## config.mk

```make
export PLATFORM = ihp-sg13g2
export DESIGN_NAME = hazard_ctrl
export DESIGN_NICKNAME = d
export VERILOG_FILES = /design/src/rtl/hazard_pkg.sv /design/src/rtl/muldiv_seq.sv /design/src/rtl/hazard_ctrl.sv
export SDC_FILE = /design/constraint.sdc
export NUM_CORES = 1
export LEC_CHECK = 0
export ABC_AREA = 1
export ABC_CLOCK_PERIOD_IN_PS = 4600
export BUFFER_PORTS_ARGS = -buffer_cell sg13g2_buf_1
export CORE_ASPECT_RATIO = 0.75
export CORE_MARGIN = 24
export CORE_UTILIZATION = 60
export DETAILED_ROUTE_END_ITERATION = 6
export PLACE_DENSITY = 0.95
export SLEW_MARGIN = 0
export SYNTH_ARGS = -nofsm -noshare
export SYNTH_HDL_FRONTEND = slang
export SYNTH_HIERARCHICAL = 1
export SYNTH_SLANG_ARGS = --single-unit
```

## constraint.sdc

```tcl
create_clock -name clk -period 4.6 [get_ports clk]
set_clock_uncertainty 0.05 [all_clocks]
set_input_delay 0.46 -clock clk [delete_from_list [all_inputs] [get_ports clk]]
set_output_delay 0.46 -clock clk [all_outputs]
set_load 0.03 [all_outputs]
```

## src/rtl/hazard_pkg.sv

```systemverilog
// Shared types and constants for the hazard scheduler: mult/div FSM states,
// stall_reason encoding and the mult/div counter width helper.
package hazard_pkg;

   typedef enum logic {
      IDLE = 1'b0,
      BUSY = 1'b1
   } md_state_e;

   localparam logic [1:0] NONE     = 2'd0;
   localparam logic [1:0] LOAD_USE = 2'd1;
   localparam logic [1:0] BRANCH   = 2'd2;
   localparam logic [1:0] HILO     = 2'd3;

   // Counter holds at most cycles-1, which always fits in $clog2(cycles) bits.
   function automatic int cnt_width(input int cycles);
      return (cycles < 2) ? 1 : $clog2(cycles);
   endfunction

endpackage

```

## src/rtl/muldiv_seq.sv

```systemverilog
// Mult/div sequencer: IDLE/BUSY FSM with a down-counter. busy is high for
// exactly CYCLES cycles following the start pulse.
module muldiv_seq
   import hazard_pkg::*;
#(
   parameter int CYCLES = 32
) (
   input  logic clk,
   input  logic reset,
   input  logic start,
   output logic busy
);

   localparam int            CW   = cnt_width(CYCLES);
   localparam logic [CW-1:0] LOAD = CW'(CYCLES - 1);

   md_state_e     state, state_nxt;
   logic [CW-1:0] cnt, cnt_nxt;

   always_ff @(posedge clk) begin
      if (!reset) begin
         state <= IDLE;
         cnt   <= '0;
      end else begin
         state <= state_nxt;
         cnt   <= cnt_nxt;
      end
   end

   always_comb begin
      state_nxt = state;
      cnt_nxt   = cnt;
      case (state)
         IDLE: if (start) begin
            state_nxt = BUSY;
            cnt_nxt   = LOAD;
         end
         BUSY: if (cnt == '0) state_nxt = IDLE;
               else           cnt_nxt   = cnt - CW'(1);
         default: state_nxt = IDLE;
      endcase
   end

   assign busy = (state == BUSY);

endmodule

```

## src/rtl/hazard_ctrl.sv

```systemverilog
// Pipeline hazard scheduler: load-use, ID-stage branch operand and HI/LO
// stalls, IF/ID flush on taken control transfers, mult/div issue, stall count.
module hazard_ctrl
   import hazard_pkg::*;
#(
   parameter int MULDIV_CYCLES = 32
) (
   input  logic        clk,
   input  logic        reset,
   input  logic [4:0]  id_rs_addr,
   input  logic [4:0]  id_rt_addr,
   input  logic        id_uses_rs,
   input  logic        id_uses_rt,
   input  logic        id_is_branch,
   input  logic        id_is_muldiv,
   input  logic        id_reads_hilo,
   input  logic        branch_taken,
   input  logic        jump,
   input  logic        id_ex_MemRead,
   input  logic        id_ex_RegWrite,
   input  logic [4:0]  id_ex_write_addr,
   input  logic        ex_mem_MemRead,
   input  logic [4:0]  ex_mem_write_addr,
   output logic        pc_write,
   output logic        if_id_write,
   output logic        if_id_flush,
   output logic        id_ex_bubble,
   output logic        muldiv_start,
   output logic        muldiv_busy,
   output logic [1:0]  stall_reason,
   output logic [31:0] stall_count
);

   logic        lu_hit, br_hit, hl_hit, stall;
   logic [31:0] stall_cnt_q;

   // $zero is never a real dependency.
   function automatic logic src_match(input logic [4:0] a, input logic [4:0] rs,
                                      input logic [4:0] rt, input logic urs,
                                      input logic urt);
      return (a != 5'd0) && ((a == rs && urs) || (a == rt && urt));
   endfunction

   assign lu_hit = id_ex_MemRead &&
                   src_match(id_ex_write_addr, id_rs_addr, id_rt_addr, id_uses_rs, id_uses_rt);
   assign br_hit = id_is_branch &&
                   ((id_ex_RegWrite &&
                     src_match(id_ex_write_addr, id_rs_addr, id_rt_addr, id_uses_rs, id_uses_rt)) ||
                    (ex_mem_MemRead &&
                     src_match(ex_mem_write_addr, id_rs_addr, id_rt_addr, id_uses_rs, id_uses_rt)));
   assign hl_hit = muldiv_busy && (id_is_muldiv || id_reads_hilo);
   assign stall  = reset && (lu_hit || br_hit || hl_hit);

   always_comb begin
      pc_write     = 1'b1;
      if_id_write  = 1'b1;
      if_id_flush  = 1'b0;
      id_ex_bubble = 1'b0;
      muldiv_start = 1'b0;
      stall_reason = NONE;
      if (reset) begin
         if (stall) begin
            pc_write     = 1'b0;
            if_id_write  = 1'b0;
            id_ex_bubble = 1'b1;
            if      (lu_hit) stall_reason = LOAD_USE;
            else if (br_hit) stall_reason = BRANCH;
            else             stall_reason = HILO;
         end else begin
            if_id_flush  = branch_taken || jump;
            muldiv_start = id_is_muldiv && !muldiv_busy;
         end
      end
   end

   muldiv_seq #(.CYCLES(MULDIV_CYCLES)) u_muldiv_seq (
      .clk   (clk),
      .reset (reset),
      .start (muldiv_start),
      .busy  (muldiv_busy)
   );

   always_ff @(posedge clk) begin
      if (!reset)
         stall_cnt_q <= '0;
      else if (stall && stall_cnt_q != 32'hFFFF_FFFF)
         stall_cnt_q <= stall_cnt_q + 32'd1;
   end

   assign stall_count = stall_cnt_q;

endmodule
```

==> results of run 1 <==
==> critical path: stages, from the launching register on <==
cell and delay, ns:
dfrbpq_1 0.23, nand2_2 0.10, nor3_2 0.14, nand4_1 0.27
nor3_2 0.17, nand4_1 0.25, nor3_2 0.25, nand4_1 0.38
nor3_2 0.18, nand4_1 0.36, nand2_2 0.14, buf_1 0.22
buf_1 0.26, nand2_2 0.10, a21oi_2 0.08
==> cell usage after synthesis (all sizes together) <==
cell type  number  area, µm²
dfrbpq         38       1860
and2            2       18.1
xor2            7        102
nand2          59        530
nor2b          12        116
a22oi           3       32.5
inv            43        234
xnor2          21        305
a21o            1       12.7
and3            2       25.4
a221oi          4       58.1
tiehi           2       14.5
a21oi          35        415
nand3          45        408
o21ai          10       90.7
nor2           22        171
nand2b          3       27.2
nand4          11        120
buf            13        158
nor3           11        136
nor4            2       21.8
==> logic make-up after synthesis <==
logic type / count (synthesis)
AOI/OAI and AO/OA: 53
xor gates and xnor gates: 28
buffers and inverters: 56
DFF: 38
other: 2
and+or+nand+nor: 169
==> sequential cells by signal, indices dropped and copies added, names as in the netlist <==
signal and flops:
u_muldiv_seq/busy 1, u_muldiv_seq/cnt 5, stall_count 32
==> cell type report <==
class | count | area [µm²] | area share
repair buffers | 88 | 639 | 0.111
clock inverters | 2 | 10.9 | 0.00190
multi-input cells | 250 | 2590 | 0.451
flip-flops and latches | 38 | 1860 | 0.324
inverters | 43 | 234 | 0.0408
tie cells | 38 | 276 | 0.0480
clock buffers | 9 | 131 | 0.0228
==> power breakdown <==
part	internal [mW]	switching (mW)
Sequential	0.457	0.00461
Combinational	0.0227	0.0507
Clock	0.0729	0.0744
Total	0.553	0.130
==> routing by layer <==
| metal | GRT usage | vias to the layer above | share of wire |
|---|---|---|---|
| Metal3 | 0.109 | 128 | 0.39 |
| Metal2 | 0.210 | 1173 | 0.55 |
| Metal4 | 0.00263 | 2 | 0.059 |
| Metal5 | 0 | - | 0.00047 |
| Metal1 | - | 1382 | - |
==> layout by cell type, fill, tap and decap left out, drive strengths merged <==
cell,count
a21o,1
a21oi,35
a221oi,4
a22oi,3
and2,2
and3,2
buf,97
dfrbpq,38
inv,45
nand2,59
nand2b,3
nand3,45
nand4,11
nor2,22
nor2b,12
nor3,11
nor4,2
o21ai,10
tiehi,38
xnor2,21
xor2,7
==> final timing paths <==
check	startpoint	endpoint	slack, ns	cells past startpoint
setup reg to reg	stall_count[0]$_SDFFE_PN0P_	stall_count[4]$_SDFFE_PN0P_	1.29	14
hold reg to reg	u_muldiv_seq/cnt[3]$_SDFFE_PN0P_	u_muldiv_seq/cnt[3]$_SDFFE_PN0P_	0.27	2
hold / removal	u_muldiv_seq/cnt[3]$_SDFFE_PN0P_	u_muldiv_seq/cnt[3]$_SDFFE_PN0P_	0.27	2
setup / recovery	stall_count[0]$_SDFFE_PN0P_	stall_count[4]$_SDFFE_PN0P_	1.29	14
==> summary.txt, run 1 <==
Max Cap Viol: 0
Util after Layout: 0.771
Post-synthesis compound-gate area fraction: 0.125
Worst slew pin tran: 0.368 ns
Initial antenna violation count: 0
Slew HR: 0.853
Crit Path Class: register to register
Max-fanout violation count: 0
Finished Cell Area: 5740 µm²
Endpoint type of the worst setup path: register
Worst vdd ir: 1660 µV
Final GP Congestion: 0.521
Simple-Gate Fraction of Synth Area: 0.324
Fraction of layout cells with a size suffix above 1: 0.139
Total number of vias: 2,685
Final total power: 0.682 mW
Effective utilization at floorplan: 0.652
Yosys warning total: 4
Area Overhead vs Synth: 18.2%
Final wirelength: 10,700 µm
Mux share of post-synthesis cell area: 0
Via density: 5.74
CP max FO: 8
DRC: 0
Post-synthesis cell area: 4860 µm²
Share of the yosys chip area belonging to registers: 0.383
Worst-skew pair later-pin latency: 0.23 ns
Clock-pin slew on the worst setup and hold paths: 0.04 ns
Boundary Pins: 72
PD cells: 119 nW/µm²
Gr usage total: 0.0771
Hold WC Path Type: register to register
Fill cell count: 342
Max Fclk: 302 MHz
Clk root buf: buf_4
Grt ovf: 0
Post-Syn Instances: 346
Fin cells: 468
Setup Slack @ Placement: 1.36 ns
Core area: 7450 µm²
Row count: 19
Die W: 152 µm
Pin count of the biggest net entering global routing: 9
#FFs+latches synth: 38
TritonRoute pass-1 iters: 5
First-pass GRT wire length: 16,700 µm
Post-route ant nets: 0
Placed insts: 457
Post-synthesis xor/xnor area fraction: 0.0837
Num CTS Buffers: 9
Sink Count: 38
Die ar.: 19,100 µm²
CTS Hold Bufs: 0
Unique cell type count in the Yosys netlist: 28
Gates resized, CTS repair: 0
CP arrival: 3.36 ns
Clock period minus worst slack: 3.31 ns
Largest family of logic cells by synthesized area: simple AND/OR/NAND/NOR gates
Final hold vios: 0
Placed cell area: 5600 µm²
Period utilization: 0.720
Startpoint types: register
Port Buffers: 71
Drt initial violations: 128
Setup TNS: 0 ns
Hpwl dp: 8840 µm
CTS max path bufs: 2
Die Y: 126 µm
PnR worst setup slack: 1.29 ns
Post-CTS setup buffer count: 0
Ant diodes: 0
Outcome: finished clean
Hold_ws: 0.270 ns
Metal2 WL: 5870 µm
Leakage: 133 nW
Tap cells: 0
Slew Viols, Final: 0
Per-cell routed wire length: 22.9 µm
Syn avg cell area: 14.0 µm²
CP Data Required Time: 4.64 ns
Layout Nets: 500
Setup violators final: 0
Metal4 WL: 635 µm
Vias in the first global route: 2,666
RSZ-0062 raised after global routing: no
CTS tree: built
H-Tree Depth: 3
DR WL Metal3: 4200 µm
Note: power is estimated with default switching activity, not from simulation.
==> run 2: changes to the inputs <==
--- a/config.mk
+++ b/config.mk
@@ -6,13 +6,13 @@
 export NUM_CORES = 1
 export LEC_CHECK = 0
 export ABC_AREA = 1
-export ABC_CLOCK_PERIOD_IN_PS = 4600
+export ABC_CLOCK_PERIOD_IN_PS = 2900
 export BUFFER_PORTS_ARGS = -buffer_cell sg13g2_buf_1
 export CORE_ASPECT_RATIO = 0.75
 export CORE_MARGIN = 24
-export CORE_UTILIZATION = 60
+export CORE_UTILIZATION = 50
 export DETAILED_ROUTE_END_ITERATION = 6
-export PLACE_DENSITY = 0.95
+export PLACE_DENSITY = 0.88
 export SLEW_MARGIN = 0
 export SYNTH_ARGS = -nofsm -noshare
 export SYNTH_HDL_FRONTEND = slang
==> constraint.sdc (replaced) <==
create_clock -name clk -period 2.9 [get_ports clk]
set_clock_uncertainty 0.05 [all_clocks]
set_input_delay 0.29 -clock clk [delete_from_list [all_inputs] [get_ports clk]]
set_output_delay 0.29 -clock clk [all_outputs]
set_load 0.03 [all_outputs]
==> summary.txt, run 2 (synthesized netlist as in run 1, its figures left out) <==
Worst reg2reg path startpoint: stall_count[0]$_SDFFE_PN0P_
Worst path cell trace: nand2_2 > nor3_2 > nand4_1 > nor3_2 > nand4_1 > buf_2 > nor3_2 > nand4_1 > nor3_2 > nand4_1 > nand2_2 > buf_1 > nor2b_1 > nor2b_1 > nor2_1
Max Cap Viol: 0
CP Data Required Time: 2.96 ns
Via density: 5.53
Gr usage total: 0.0654
CP arrival: 2.68 ns
Endpoint type of the worst setup path: register
Min-delay src: stall_count[3]$_SDFFE_PN0P_
Commonest non-fill, non-tap cell in the layout: buf_1
Effective utilization at floorplan: 0.538
Area Overhead vs Synth: 18.8%
Initial antenna violation count: 0
Core area: 9030 µm²
Most frequent cells in the layout: 91 x buf_1, 45 x inv_1, 45 x nand3_1
H-Tree Depth: 3
Layout Nets: 504
Setup violators final: 0
Slew HR: 0.906
Hpwl dp: 8490 µm
Metal2 Use GR: 0.174
Outcome: finished clean
Boundary Pins: 72
Max reg flops: 32
Crit Path Class: register to register
Startpoint types: register
Final total power: 1.08 mW
Max Fclk: 382 MHz
Final hold vios: 0
Slew Viols, Final: 0
Period utilization: 0.902
Switch share: 0.189
Ant diodes: 0
CP max FO: 8
Die Y: 133 µm
Gates resized, CTS repair: 0
Row count: 21
Tap cells: 0
Critical path origin: stall_count[0]$_SDFFE_PN0P_
Clk root buf: buf_4
DRC: 0
Delay of the slowest critical-path stage: 0.25 ns
Metal4 usage: 0.00127
Fill cell count: 487
Clock group share of total power: 0.215
Drt initial violations: 160
Clock-pin slew on the worst setup and hold paths: 0.04 ns
Pin count of the biggest net entering global routing: 9
Leakage: 224 nW
Final wirelength: 10,300 µm
RSZ-0062 raised after global routing: no
P_sw: 0.205 mW
Die ar.: 21,600 µm²
Worst slew pin tran: 0.235 ns
Clock period minus worst slack: 2.62 ns
TritonRoute pass-1 iters: 4
GR Util Metal3: 0.0959
Reg power frac: 0.677
Total number of vias: 2,608
Post-route ant nets: 0
CTS max path bufs: 2
Vias in the first global route: 2,567
Fraction of layout cells with a size suffix above 1: 0.140
Port Buffers: 71
Worst-skew pair later-pin latency: 0.22 ns
Crit path max-delay cell type: nand4_1
PD cells: 187 nW/µm²
Max-fanout violation count: 0
CTS tree: built
Setup TNS: 0 ns
Global route hottest layer: Metal2
Power share of the combinational group: 0.108
Per-cell routed wire length: 21.9 µm
Grt ovf: 0
Worst vdd ir: 3510 µV
Final GP Congestion: 0.537
Die W: 162 µm
Num CTS Buffers: 9
Hold_ws: 0.263 ns
First-pass GRT wire length: 16,200 µm
Hold WC Path Type: register to register
Sink Count: 38
Total internal power: 0.877 mW
-- run 2: cell count changes in the layout (fill, tap and decap cells not counted) --
cell,previous run,this run
buf_1,88,91
buf_2,0,1
-- run 2: worst max-delay path: cells and delay by family (launching register included) --
family        cells  cell delay (ns)
simple gates     13             1.89
buf+inv           2             0.37
flops             1             0.23
-- run 2: what timing repair did --
| action | in CTS | in global routing |
|---|---|---|
| setup buffers | 0 | 2 |
| hold buffers | 0 | 0 |
| hold endpoints to repair | 0 | 0 |
| endpoints found under the setup margin | 0 | 3 |
-- run 2: power groups by stage --
stage          logic (mW)  clock network [mW]  registers, mW
3_5_place_dp        0.115                   0          0.741
3_3_place_gp        0.110                   0          0.740
2_1_floorplan      0.0766                   0          0.744
5_1_grt             0.131               0.263          0.732
6_report            0.116               0.233          0.732
4_1_cts             0.115               0.243          0.732
-- run 2: through the flow --
step	cell area [µm²]	utilization	std cells	setup WS, ns
after floorplan	5120	-	382	0.553
after global placement	5610	0.622	459	0.496
after detailed placement	5610	0.622	459	0.244
after CTS	5760	0.637	470	0.235
after global routing	5770	0.639	472	0.0272
final	5770	0.639	472	0.285
-- run 2: worst paths after layout --
kind | endpoint | slack [ns] | cells past startpoint
hold reg to reg | stall_count[3]$_SDFFE_PN0P_ | 0.26 | 2
setup reg to reg | stall_count[29]$_SDFFE_PN0P_ | 0.28 | 15
hold / removal | stall_count[3]$_SDFFE_PN0P_ | 0.26 | 2
setup / recovery | stall_count[29]$_SDFFE_PN0P_ | 0.28 | 15
-- run 2: per-layer routing --
| layer | wire [µm] | part of all wire |
|---|---|---|
| Metal5 | 0 | 0 |
| Metal2 | 5650 | 0.55 |
| Metal3 | 4190 | 0.41 |
| Metal4 | 497 | 0.048 |
-- run 2: cell type report --
class	count	area, µm²	share of cell area
Multi-Input combinational cell	250	2590	0.449
Sequential cell	38	1860	0.323
Timing Repair Buffer	92	670	0.116
Tie cell	38	276	0.0478
Inverter	43	234	0.0406
Clock buffer	9	131	0.0226
Clock inverter	2	10.9	0.00189
==> run 3: changes to the inputs <==
--- a/config.mk
+++ b/config.mk
@@ -6,13 +6,13 @@
 export NUM_CORES = 1
 export LEC_CHECK = 0
 export ABC_AREA = 1
-export ABC_CLOCK_PERIOD_IN_PS = 2900
+export ABC_CLOCK_PERIOD_IN_PS = 2800
 export BUFFER_PORTS_ARGS = -buffer_cell sg13g2_buf_1
 export CORE_ASPECT_RATIO = 0.75
 export CORE_MARGIN = 24
-export CORE_UTILIZATION = 50
+export CORE_UTILIZATION = 55
 export DETAILED_ROUTE_END_ITERATION = 6
-export PLACE_DENSITY = 0.88
+export PLACE_DENSITY = 0.92
 export SLEW_MARGIN = 0
 export SYNTH_ARGS = -nofsm -noshare
 export SYNTH_HDL_FRONTEND = slang
==> constraint.sdc (replaced) <==
create_clock -name clk -period 2.8 [get_ports clk]
set_clock_uncertainty 0.05 [all_clocks]
set_input_delay 0.28 -clock clk [delete_from_list [all_inputs] [get_ports clk]]
set_output_delay 0.28 -clock clk [all_outputs]
set_load 0.03 [all_outputs]
==> summary.txt, run 3 (synthesized netlist as in run 1, its figures left out) <==
Worst vdd ir: 2990 µV
CP arrival: 2.59 ns
Multi-input logic area: 2590 µm²
Layout Nets: 508
DRC: 0
CTS max path bufs: 2
CP Data Required Time: 2.85 ns
Delay of the slowest critical-path stage: 0.23 ns
CTS Hold Bufs: 0
Reg-to-reg slack, setup: 0.26 ns
WP buf/inv: 3
Worst slew pin tran: 0.237 ns
Worst reg2reg path startpoint: stall_count[0]$_SDFFE_PN0P_
Critical path depth: 14
Critical path origin: stall_count[0]$_SDFFE_PN0P_
Initial antenna violation count: 0
Hpwl dp: 8850 µm
Gr usage total: 0.0745
Clk root buf: buf_4
Total number of vias: 2,684
Core area: 8200 µm²
Worst-skew pair later-pin latency: 0.23 ns
TritonRoute pass-1 iters: 4
Crit path capture: stall_count[8]$_SDFFE_PN0P_
Vias in the first global route: 2,688
CTS tree: built
Per-cell routed wire length: 22.9 µm
Commonest non-fill, non-tap cell in the layout: buf_1
Post-route ant nets: 0
Reg2reg path depth: 14
Slew HR: 0.906
Hold WC Path Type: input port to register
Die ar.: 20,300 µm²
Sink Count: 38
Leakage: 173 nW
Max-fanout violation count: 0
Final GP Congestion: 0.540
Drt initial violations: 80
Boundary Pins: 72
Max Cap Viol: 0
Final wirelength: 10,900 µm
CP top delay family: simple AND/OR/NAND/NOR gates
Worst path cell trace: nand2_2 > nor3_2 > nand4_1 > nor3_2 > nand4_1 > nor3_2 > nand4_1 > nor3_2 > nand4_1 > buf_1 > buf_1 > buf_1 > nand3_1 > a21oi_2
Pin count of the biggest net entering global routing: 9
Num CTS Buffers: 9
Crit path max-delay cell type: dfrbpq_1
Clock-pin slew on the worst setup and hold paths: 0.04 ns
Most frequent cells in the layout: 95 x buf_1, 45 x inv_1, 45 x nand3_1
Max Fclk: 394 MHz
H-Tree Depth: 3
FF-to-FF End: stall_count[8]$_SDFFE_PN0P_
Row count: 20
Fraction of layout cells with a size suffix above 1: 0.139
Startpoint types: register
Die Y: 129 µm
Effective utilization at floorplan: 0.592
Hold_ws: 0.256 ns
Tap cells: 0
Register cell area after layout: 1860 µm²
Max reg flops: 32
Area Overhead vs Synth: 19.4%
PD cells: 194 nW/µm²
Slew Viols, Final: 0
Setup TNS: 0 ns
Port Buffers: 71
Die W: 157 µm
Ant diodes: 0
Fill cell count: 414
First-pass GRT wire length: 16,800 µm
CP max FO: 8
RSZ-0062 raised after global routing: no
Period utilization: 0.907
Outcome: finished clean
Final hold vios: 0
Via density: 5.64
Clock period minus worst slack: 2.54 ns
Grt ovf: 0
Setup violators final: 0
Crit Path Class: register to register
Endpoint type of the worst setup path: register
==> run 3: changes by cell type in the layout (fill, tap and decap cells not counted), sizes merged <==
cell,previous run,this run
buf,101,105
==> run 3: worst register-to-register path, stage delays in order, from the launching register on <==
cell and delay [ns]:
dfrbpq_1 0.23, nand2_2 0.11, nor3_2 0.16, nand4_1 0.17, nor3_2 0.17, nand4_1 0.19, nor3_2 0.19, nand4_1 0.22
nor3_2 0.16, nand4_1 0.19, buf_1 0.12, buf_1 0.14, buf_1 0.18, nand3_1 0.09, a21oi_2 0.06
==> run 3: where the power goes <==
part	total (mW)	switching (mW)	internal, mW
Clock	0.246	0.126	0.120
Sequential	0.758	0.00730	0.751
Combinational	0.121	0.0833	0.0376
Total	1.12	0.216	0.908
==> run 3: worst min path at each step <==
| stage | cells past startpoint | to | start | slack (ns) |
|---|---|---|---|---|
| floorplan | 2 | u_muldiv_seq/cnt[3]$_SDFFE_PN0P_ | u_muldiv_seq/cnt[3]$_SDFFE_PN0P_ | 0.24 |
| global placement | 2 | stall_count[3]$_SDFFE_PN0P_ | stall_count[3]$_SDFFE_PN0P_ | 0.25 |
| detailed placement | 2 | u_muldiv_seq/cnt[3]$_SDFFE_PN0P_ | u_muldiv_seq/cnt[3]$_SDFFE_PN0P_ | 0.26 |
| CTS | 3 | stall_count[30]$_SDFFE_PN0P_ | reset | 0.24 |
| global route | 3 | stall_count[30]$_SDFFE_PN0P_ | reset | 0.24 |
| finish | 3 | stall_count[30]$_SDFFE_PN0P_ | reset | 0.26 |
==> run 3: area by class of cell <==
| type | instances | area share |
|---|---|---|
| clock inverter | 2 | 0.00188 |
| clock buffer | 9 | 0.0225 |
| inverter | 43 | 0.0404 |
| timing repair buffer | 96 | 0.120 |
| tie | 38 | 0.0475 |
| multi-input combinational | 250 | 0.446 |
| sequential | 38 | 0.321 |
==> run 3: metrics by stage <==
step	setup slack, ns	cells	instance area (µm²)	power [mW]	util
floorplan	0.453	382	5120	0.850	-
global placement	0.402	459	5610	0.881	0.685
detailed placement	0.0533	459	5610	0.886	0.685
CTS	0.0257	470	5760	1.13	0.702
global route	0.0575	476	5800	1.17	0.707
finish	0.261	476	5800	1.12	0.707
==> run 3: what timing repair did <==
action	CTS	global route
gates resized for setup	0	0
setup endpoints to repair	0	32
setup buffers	0	6
==> run 3: per-layer routing <==
metal | global-route usage | wire length [µm] | vias to the layer above | share of wire
Metal3 | 0.111 | 4460 | 104 | 0.41
Metal5 | 0 | 27 | - | 0.0025
Metal1 | - | - | 1402 | -
Metal4 | 0.00209 | 662 | 4 | 0.061
Metal2 | 0.197 | 5770 | 1174 | 0.53
